[config.mk]
export PLATFORM = ihp-sg13g2
export DESIGN_NAME = engine_result_collector_flat
export DESIGN_NICKNAME = d
export VERILOG_FILES = /design/src/rtl/engine_result_collector_if.sv /design/src/rtl/engine_result_collector.sv /design/src/flat_wrapper.sv
export SDC_FILE = /design/constraint.sdc
export NUM_CORES = 1
export LEC_CHECK = 0
export BUFFER_PORTS_ARGS = -buffer_cell sg13g2_buf_2
export CORE_MARGIN = 20
export CORE_UTILIZATION = 60
export CTS_CLUSTER_SIZE = 7
export DETAILED_ROUTE_END_ITERATION = 12
export GPL_TIMING_DRIVEN = 0
export PLACE_DENSITY = 0.88
export RECOVER_POWER = 100
export SLEW_MARGIN = 15
export SYNTH_ARGS = -nofsm -noshare
export SYNTH_HDL_FRONTEND = slang
export SYNTH_SLANG_ARGS = --single-unit
export TNS_END_PERCENT = 50
[constraint.sdc]
create_clock -name clk_iCLK -period 2.5 [get_ports clk_iCLK]
set_input_delay 0.125 -clock clk_iCLK [delete_from_list [all_inputs] [get_ports clk_iCLK]]
set_output_delay 0.125 -clock clk_iCLK [all_outputs]
set_load 0.005 [all_outputs]
[src/rtl/engine_result_collector_if.sv]
// Engine-side handshake bundle: request lines, one-hot grant, shared result bus.
interface engine_result_collector_if #(
  parameter int NUM_ENGINES = 4,
  parameter int X_W         = 10,
  parameter int Y_W         = 9,
  parameter int ITR_W       = 8
);
  logic [NUM_ENGINES-1:0]       engine_req;
  logic [NUM_ENGINES-1:0]       req_ack;
  logic [X_W+Y_W+ITR_W-1:0]     engine_word;

  // engines drive requests and the word; the collector drives the grant
  modport master (output engine_req, output engine_word, input req_ack);
  modport slave  (input engine_req, input engine_word, output req_ack);
endinterface

[src/rtl/engine_result_collector.sv]
// Round-robin collector of engine pixel results into the frame RAM.
// One engine is granted at a time; its {x, y, itr} word is captured one
// cycle after the grant and turned into a single RAM write at x + y*H_RES.
module engine_result_collector #(
  parameter int NUM_ENGINES = 4,
  parameter int X_W         = 10,
  parameter int Y_W         = 9,
  parameter int ITR_W       = 8,
  parameter int H_RES       = 640,
  parameter int V_RES       = 480,
  parameter int ADDR_W      = 19,
  parameter int CNT_W       = 19
) (
  input  logic                  clk_iCLK,
  input  logic                  reset_n,
  engine_result_collector_if.slave eng,
  output logic [ADDR_W-1:0]     address_iADDR,
  output logic [ITR_W-1:0]      writedata_iDATA,
  output logic                  write_iWR_en,
  input  logic                  frame_clr,
  output logic                  frame_done,
  output logic [CNT_W-1:0]      pix_count,
  output logic                  oob_err,
  output logic                  busy
);
  localparam int IDX_W = (NUM_ENGINES > 1) ? $clog2(NUM_ENGINES) : 1;
  localparam logic [CNT_W-1:0] PIX_MAX = CNT_W'(H_RES * V_RES);

  typedef enum logic [1:0] {IDLE, GRANT, WRITE, RELEASE} state_t;

  state_t           state;
  logic [IDX_W-1:0] ptr;
  logic [IDX_W-1:0] winner;
  logic [IDX_W-1:0] pick;
  logic [IDX_W-1:0] pick_nxt;
  logic             any_req;

  logic [X_W-1:0]   wx;
  logic [Y_W-1:0]   wy;
  logic [ITR_W-1:0] witr;
  logic             in_range;
  logic [ADDR_W-1:0] lin_addr;

  assign {wx, wy, witr} = eng.engine_word;
  assign in_range = (int'(wx) < H_RES) && (int'(wy) < V_RES);
  // legal coordinates always fit in ADDR_W, so computing at that width is exact
  assign lin_addr = ADDR_W'(wx) + ADDR_W'(wy) * ADDR_W'(H_RES);

  assign busy       = (state != IDLE);
  assign frame_done = (pix_count == PIX_MAX);

  // round-robin pick: first requester at or after ptr; scan runs from the far
  // end backwards so the nearest offset overwrites the others
  always_comb begin
    int               j;
    logic [IDX_W-1:0] jj;
    pick    = ptr;
    any_req = 1'b0;
    j       = 0;
    jj      = '0;
    for (int i = NUM_ENGINES - 1; i >= 0; i--) begin
      j = int'(ptr) + i;
      if (j >= NUM_ENGINES) j = j - NUM_ENGINES;
      jj = IDX_W'(j);
      if (eng.engine_req[jj]) begin
        pick    = jj;
        any_req = 1'b1;
      end
    end
    pick_nxt = (pick == IDX_W'(NUM_ENGINES - 1)) ? '0 : pick + 1'b1;
  end

  // handshake FSM: grant, capture word, single-cycle write, wait for release
  always_ff @(posedge clk_iCLK or negedge reset_n) begin
    if (!reset_n) begin
      state           <= IDLE;
      ptr             <= '0;
      winner          <= '0;
      eng.req_ack     <= '0;
      write_iWR_en    <= 1'b0;
      address_iADDR   <= '0;
      writedata_iDATA <= '0;
      oob_err         <= 1'b0;
    end else begin
      // clear first so a same-cycle out-of-range capture still sets the flag
      if (frame_clr) oob_err <= 1'b0;
      case (state)
        IDLE: begin
          if (any_req) begin
            eng.req_ack <= NUM_ENGINES'(1) << pick;
            winner      <= pick;
            ptr         <= pick_nxt;
            state       <= GRANT;
          end
        end
        GRANT: begin
          eng.req_ack <= '0;
          if (in_range) begin
            address_iADDR   <= lin_addr;
            writedata_iDATA <= witr;
            write_iWR_en    <= 1'b1;
          end else begin
            oob_err <= 1'b1;
          end
          state <= WRITE;
        end
        WRITE: begin
          // address/data deliberately held to give the RAM hold margin
          write_iWR_en <= 1'b0;
          state        <= RELEASE;
        end
        RELEASE: begin
          // other requesters wait; a stuck engine stalls here by design
          if (!eng.engine_req[winner]) state <= IDLE;
        end
        default: state <= IDLE;
      endcase
    end
  end

  // pixels written since the last frame clear, saturating at a full frame
  always_ff @(posedge clk_iCLK or negedge reset_n) begin
    if (!reset_n) begin
      pix_count <= '0;
    end else if (frame_clr) begin
      pix_count <= write_iWR_en ? CNT_W'(1) : '0;
    end else if (write_iWR_en && (pix_count != PIX_MAX)) begin
      pix_count <= pix_count + 1'b1;
    end
  end
endmodule

[src/flat_wrapper.sv]
// flat-port wrapper written by rule: the top's interface ports become plain ports
module engine_result_collector_flat 
#(
  parameter int NUM_ENGINES = 4,
  parameter int X_W         = 10,
  parameter int Y_W         = 9,
  parameter int ITR_W       = 8,
  parameter int H_RES       = 640,
  parameter int V_RES       = 480,
  parameter int ADDR_W      = 19,
  parameter int CNT_W       = 19
)
  (clk_iCLK, reset_n, address_iADDR, writedata_iDATA, write_iWR_en, frame_clr, frame_done, pix_count, oob_err, busy, eng_engine_req, eng_engine_word, eng_req_ack);
  engine_result_collector_if #(.NUM_ENGINES(NUM_ENGINES), .X_W(X_W), .Y_W(Y_W), .ITR_W(ITR_W)) eng_i ();
  input  logic clk_iCLK;
  input  logic reset_n;
  output logic [ADDR_W-1:0] address_iADDR;
  output logic [ITR_W-1:0] writedata_iDATA;
  output logic write_iWR_en;
  input  logic frame_clr;
  output logic frame_done;
  output logic [CNT_W-1:0] pix_count;
  output logic oob_err;
  output logic busy;
  input wire logic [$bits(eng_i.engine_req)-1:0] eng_engine_req;
  input wire logic [$bits(eng_i.engine_word)-1:0] eng_engine_word;
  output wire logic [$bits(eng_i.req_ack)-1:0] eng_req_ack;
  assign eng_i.engine_req = eng_engine_req;
  assign eng_i.engine_word = eng_engine_word;
  assign eng_req_ack = eng_i.req_ack;
  engine_result_collector #(.NUM_ENGINES(NUM_ENGINES), .X_W(X_W), .Y_W(Y_W), .ITR_W(ITR_W), .H_RES(H_RES), .V_RES(V_RES), .ADDR_W(ADDR_W), .CNT_W(CNT_W)) u_core (.clk_iCLK(clk_iCLK), .reset_n(reset_n), .eng(eng_i), .address_iADDR(address_iADDR), .writedata_iDATA(writedata_iDATA), .write_iWR_en(write_iWR_en), .frame_clr(frame_clr), .frame_done(frame_done), .pix_count(pix_count), .oob_err(oob_err), .busy(busy));
endmodule
==> out/qor.csv, run 1 <==
metric;value;unit
grt_pass1_vias;3328;
synth_compound_area_share;13.0;%
via_count;3402;
ant_nets;0;
finalHoldViolCount;0;
area_growth_syn_to_layout;21.6;%
worst_hold_slack;22.4;ps
vdd_drop_max;6.31;mV
worst_pin_slew;535;ps
vias_per_cell;6.14;
cts_tree;done;
io_buffers;78;
dr.pass1.iters;4;
taps;0;
worstPathRequired;2700;ps
cts_root_buf;buf_4;
syn_area_per_cell;15.9;um^2
synth-simple-area-share;21.4;%
synthXorXnorAreaFrac;8.46;%
dpl.hpwl;10.5;mm
cellPowerDensity;426;nW/um^2
synth_comb_area_leader;simple AND/OR/NAND/NOR gates;
post_cts_resized;0;
cts-buffers-inserted;17;
min_period;1940;ps
setup_tns;0;ps
end_kind;flop;
start_kind;primary input;
drc;0;
hp-class;in -> reg;
yosysWarnings;1;
syn-cell-area;6520;um^2
setup_viol_count_final;0;
slew_violations;0;
clk_pin_slew;30;ps
leakagePower;194;nW
fanout_violations;1;
crit_fanout;8;
synth_seq_cells;58;
h-tree-depth;4;
status;finished, violations left;
start_util;64.0;%
finClkSkew;6.34;ps
grt_usage;9.30;%
cp.arrival;2140;ps
postSynthCellCount;409;
grt_pass1_wl;22.3;mm
routed_wl;14.2;mm
die_y;144;um
yosysUniqueCellTypes;34;
final_nets;584;
synth-seq-area-share;43.6;%
cts.sinks;58;
num_rows;26;
drive_gt1_share;10.8;%
cap_viol_max_count;0;
first_iter_violations;264;
diodes;0;
die_area;20800;um^2
gp_congestion;0.555;
setup_slack;556;ps
final_cell_mix;buf_1, dfrbpq_1, nor2_1;
wl_per_cell;25.6;um
core;10200;um^2
final_common_cell;buf_1;
grt_max_degree;17;
critPathKind;in -> reg;
final.period_utilization;77.7;%
dp_slack;620;ps
grt.overflow.total;0;
clk_latency;330;ps
cts_setup_buffers;0;
ctsHoldBuffers;13;
die_x;144;um
synthMuxAreaShare;5.04;%
clock.fmax;515;MHz
io_pins;88;
antenna_found_initial;0;
synth_nets;443;
violations;max-fanout violations;
utilization;77.8;%
rsz0062_at_grt;no;
timing.slew.headroom;78.7;%
clockBufferDepth;2;
## stage by stage
step	cell area (um^2)	cells	power, mW
3_5_place_dp	7450	517	2.66
5_1_grt	7930	554	3.54
4_1_cts	8080	553	3.44
3_3_place_gp	7230	487	2.60
2_1_floorplan	6520	409	2.27
6_report	7930	554	3.38
## synthesized netlist by cell type
master | instances | share of area [%]
nor3_2 | 1 | 0.25
nand4_1 | 9 | 1.5
nor4_1 | 7 | 1.2
nand2_1 | 38 | 4.2
mux2_1 | 16 | 4.5
and2_2 | 1 | 0.17
nand3_1 | 10 | 1.4
buf_2 | 5 | 0.70
nand3b_1 | 4 | 0.78
a21o_1 | 7 | 1.4
xnor2_1 | 22 | 4.9
nor2_1 | 42 | 4.7
buf_16 | 2 | 1.4
nor2b_1 | 6 | 0.83
and4_1 | 1 | 0.22
nor3_1 | 8 | 1.1
nor4_2 | 2 | 0.67
or2_2 | 2 | 0.33
buf_4 | 9 | 2.0
nor2_2 | 1 | 0.17
o21ai_1 | 34 | 4.7
buf_1 | 14 | 1.6
inv_1 | 21 | 1.8
a221oi_1 | 9 | 2.0
and2_1 | 11 | 1.5
a21oi_1 | 18 | 2.5
or2_1 | 4 | 0.56
dfrbpq_1 | 58 | 44
nand2b_1 | 13 | 1.8
mux4_1 | 1 | 0.58
a22oi_1 | 12 | 2.0
buf_8 | 3 | 1.1
xor2_1 | 16 | 3.6
a21oi_2 | 2 | 0.45
## cell type report
class / instances / area [um^2]
multi-input cells: 297 / 3100
flip-flops and latches: 58 / 2840
fillers: 456 / 2260
repair buffers: 122 / 1050
clock buffers: 17 / 392
plain buffers: 33 / 392
inverters: 21 / 114
clock inverters: 6 / 32.7
## critical path, stage by stage
cell and delay, ps:
buf_1 110, buf_1 180, dlygate4sd2_1 260, buf_1 170, nor2b_1 60, a22oi_1 140
o21ai_1 100, xnor2_1 150, nor4_1 480, nand4_1 230, a22oi_1 120
## path summary, 6_finish.rpt
path	depth (start not counted)	endpoint	slack (ps)	from
setup reg to reg	9	u_core.writedata_iDATA[2]	670	u_core.state[1]
hold reg to reg	2	u_core.address_iADDR[11]	280	u_core.address_iADDR[11]
hold / removal	3	u_core.pix_count[0]	20	frame_clr
min in group asynchronous	2	u_core.pix_count[6]	200	reset_n
setup / recovery	11	u_core.address_iADDR[18]	560	eng_engine_word[11]
max in group asynchronous	4	u_core.eng.req_ack[3]	1720	reset_n
## where the power goes
part	switching [mW]	internal, mW
Sequential	0.127	1.69
Clock	0.273	0.488
Combinational	0.409	0.394
Total	0.809	2.57
## registers in the layout, indices dropped and copies added, names as in the netlist
signal	count
u_core.writedata_iDATA	8
u_core.pix_count	19
u_core.state	2
u_core.winner	2
u_core.ptr	2
u_core.oob_err	1
u_core.eng.req_ack	4
u_core.write_iWR_en	1
u_core.address_iADDR	19
## logic make-up (layout without fill, tap and decap cells)
| group | after synthesis | in the layout |
|---|---|---|
| multiplexers | 17 | 17 |
| XOR/XNOR | 38 | 38 |
| buffers and inverters | 54 | 199 |
| AND/OR/NAND/NOR | 160 | 160 |
| flip-flops | 58 | 58 |
| AO/OA/AOI/OAI | 82 | 82 |
## routing by layer
metal / up-vias / global-route usage [%] / wire (um)
Metal3: 107 / 13.4 / 5940
Metal5: - / 0 / 20
Metal1: 1722 / - / -
Metal4: 3 / 0 / 457
Metal2: 1570 / 25.3 / 7780
Power figures use the tool's default switching activity.
==> run 2, diff against run 1 <==
Settings changed: CORE_UTILIZATION 60 to 56, PLACE_DENSITY 0.88 to 0.83.
Clock period 2.5 ns to 1.9 ns, I/O delays scaled along.
==> out/qor.csv, run 2 (same netlist as run 1, synthesis figures left out) <==
metric;value;unit;change
nFillCells;527;;+16%
grt_max_degree;17;;unchanged
crit_fanout;8;;unchanged
cts_root_buf;buf_4;;
cellPowerDensity;554;nW/um^2;+30%
routed_wl;13.8;mm;-2.9%
final.period_utilization;86.8;%;
setup_tns;0;ps;unchanged
violations;max-fanout violations;;
slowest_stage;buf_1;;
post_cts_resized;0;;unchanged
dpl.hpwl;10.9;mm;+3.5%
reg_top3;u_core.address_iADDR (19), u_core.pix_count (19), u_core.writedata_iDATA (8);;
taps;0;;unchanged
gp_congestion;0.516;;-7.1%
end_kind;flop;;
cts-buffers-inserted;17;;unchanged
worstPathRequired;2110;ps;-590 ps
vdd_drop_max;4.50;mV;-29%
grt_pass1_wl;21.2;mm;-4.8%
grt.overflow.total;0;;unchanged
cpLargestDelayFamily;buffers and inverters;;
die_area;21900;um^2;+5.1%
diodes;0;;unchanged
h-tree-depth;4;;unchanged
critPathMostFrequentCell;buf_1;;
clk_pin_slew;30;ps;about the same
finClkSkew;4.13;ps;-2.21 ps
timing.slew.headroom;87.2;%;+8.5 points
cts_tree;done;;
fanout_violations;1;;unchanged
leakagePower;239;nW;+23%
grt_pass1_vias;3318;;-0.30%
rsz0062_at_grt;no;;
dr.pass1.iters;4;;unchanged
cap_viol_max_count;0;;unchanged
start_kind;flop;;
cp.depth;9;;-2
area_growth_syn_to_layout;22.3;%;
wl_per_cell;24.8;um;-3.1%
die_x;148;um;+2.5%
slew_violations;0;;unchanged
antenna_found_initial;0;;unchanged
final_nets;585;;+0.17%
clockBufferDepth;2;;unchanged
cp_num_buf_inv;7;;+3
die_y;148;um;+2.5%
vias_per_cell;6.05;;-1.4%
finalHoldViolCount;0;;unchanged
hp-class;in -> reg;;
final_common_cell;buf_1;;
drc;0;;unchanged
core;11000;um^2;+7.7%
ant_nets;0;;unchanged
slowest_delay;230;ps;-250 ps
clock.fmax;606;MHz;
cp.arrival;1860;ps;-280 ps
drive_gt1_share;11.4;%;+0.52 points
cts.sinks;58;;unchanged
final_cell_mix;buf_1, dfrbpq_1, nor2_1;;
via_count;3360;;-1.2%
io_buffers;78;;unchanged
num_rows;27;;+3.8%
critPathKind;reg -> reg;;
status;finished, violations left;;
start_util;59.4;%;-4.6 points
min_path_cells;3;;unchanged
grt_usage;8.70;%;-0.60 points
crit_chain;buf_1, buf_1, inv_1, nand3_1, buf_1, buf_1, buf_1, buf_1, mux2_1;;
reg2reg_depth;9;;unchanged
worst_hold_slack;10.9;ps;-11.4 ps
first_iter_violations;206;;-22%
io_pins;88;;unchanged
worst_pin_slew;321;ps;-213 ps
clk_latency;330;ps;about the same
min_period;1650;ps;
setup_viol_count_final;0;;unchanged
==> run 2: cell types whose count changed in the layout (fill, tap and decap cells not counted) <==
| cell | before | now |
|---|---|---|
| dlygate4sd2_1 | 2 | 1 |
| nor3_1 | 9 | 8 |
| buf_16 | 1 | 2 |
| nor4_1 | 8 | 7 |
| nor4_2 | 1 | 2 |
| nor2_2 | 0 | 1 |
| buf_8 | 19 | 18 |
| nor3_2 | 0 | 1 |
| dlygate4sd3_1 | 14 | 15 |
| buf_2 | 27 | 28 |
| buf_4 | 7 | 6 |
| nor2_1 | 43 | 42 |
| buf_1 | 102 | 103 |
==> run 2: timing repair <==
| item | CTS | global route |
|---|---|---|
| hold buffers | 15 | 0 |
| setup buffers | 0 | 0 |
| endpoints found under the hold margin | 15 | 0 |
==> run 2: report_power, final <==
group          switching, mW  internal [mW]
sequential             0.155           2.22
clock                  0.353          0.642
combinational          0.533          0.518
==> run 2: cell type report <==
cell class	instances	area [um^2]	area share, %
buffer	33	399	5.00
inverter	21	114	1.43
timing repair buffer	123	1070	13.4
sequential	58	2840	35.6
clock buffer	17	392	4.91
multi-input combinational	297	3130	39.2
clock inverter	6	32.7	0.409
==> run 2: layer usage <==
metal | wire length (um) | global-route usage (%) | up-vias
Metal1 | - | - | 1729
Metal2 | 7450 | 23.5 | 1516
Metal3 | 5520 | 12.3 | 113
Metal4 | 793 | 0.492 | 2
Metal5 | 13 | 0 | -
==> run 2: stage by stage <==
| step | util (%) | cells | area (um^2) | power, mW | worst slack (ps) |
|---|---|---|---|---|---|
| 6_report | 72.7 | 555 | 7980 | 4.42 | 250 |
| 5_1_grt | 72.7 | 555 | 7980 | 4.63 | 115 |
| 4_1_cts | 74.0 | 555 | 8120 | 4.53 | 304 |
| 3_5_place_dp | 67.9 | 517 | 7450 | 3.51 | 82.0 |
| 3_3_place_gp | 65.9 | 487 | 7230 | 3.42 | 397 |
| 2_1_floorplan | - | 409 | 6520 | 2.99 | 524 |
==> run 2: final timing paths <==
path | end | start | slack (ps)
setup reg to reg | u_core.writedata_iDATA[3] | u_core.state[1] | 250
setup / recovery | u_core.writedata_iDATA[3] | u_core.state[1] | 250
min in group asynchronous | u_core.pix_count[9] | reset_n | 120
hold / removal | u_core.pix_count[13] | frame_clr | 10
max in group asynchronous | u_core.write_iWR_en | reset_n | 1220
hold reg to reg | u_core.address_iADDR[11] | u_core.address_iADDR[11] | 280
==> run 2: worst min-delay path, cell delays in order <==
cell and delay, ps:
buf_2 70, buf_1 100, nor2_1 40
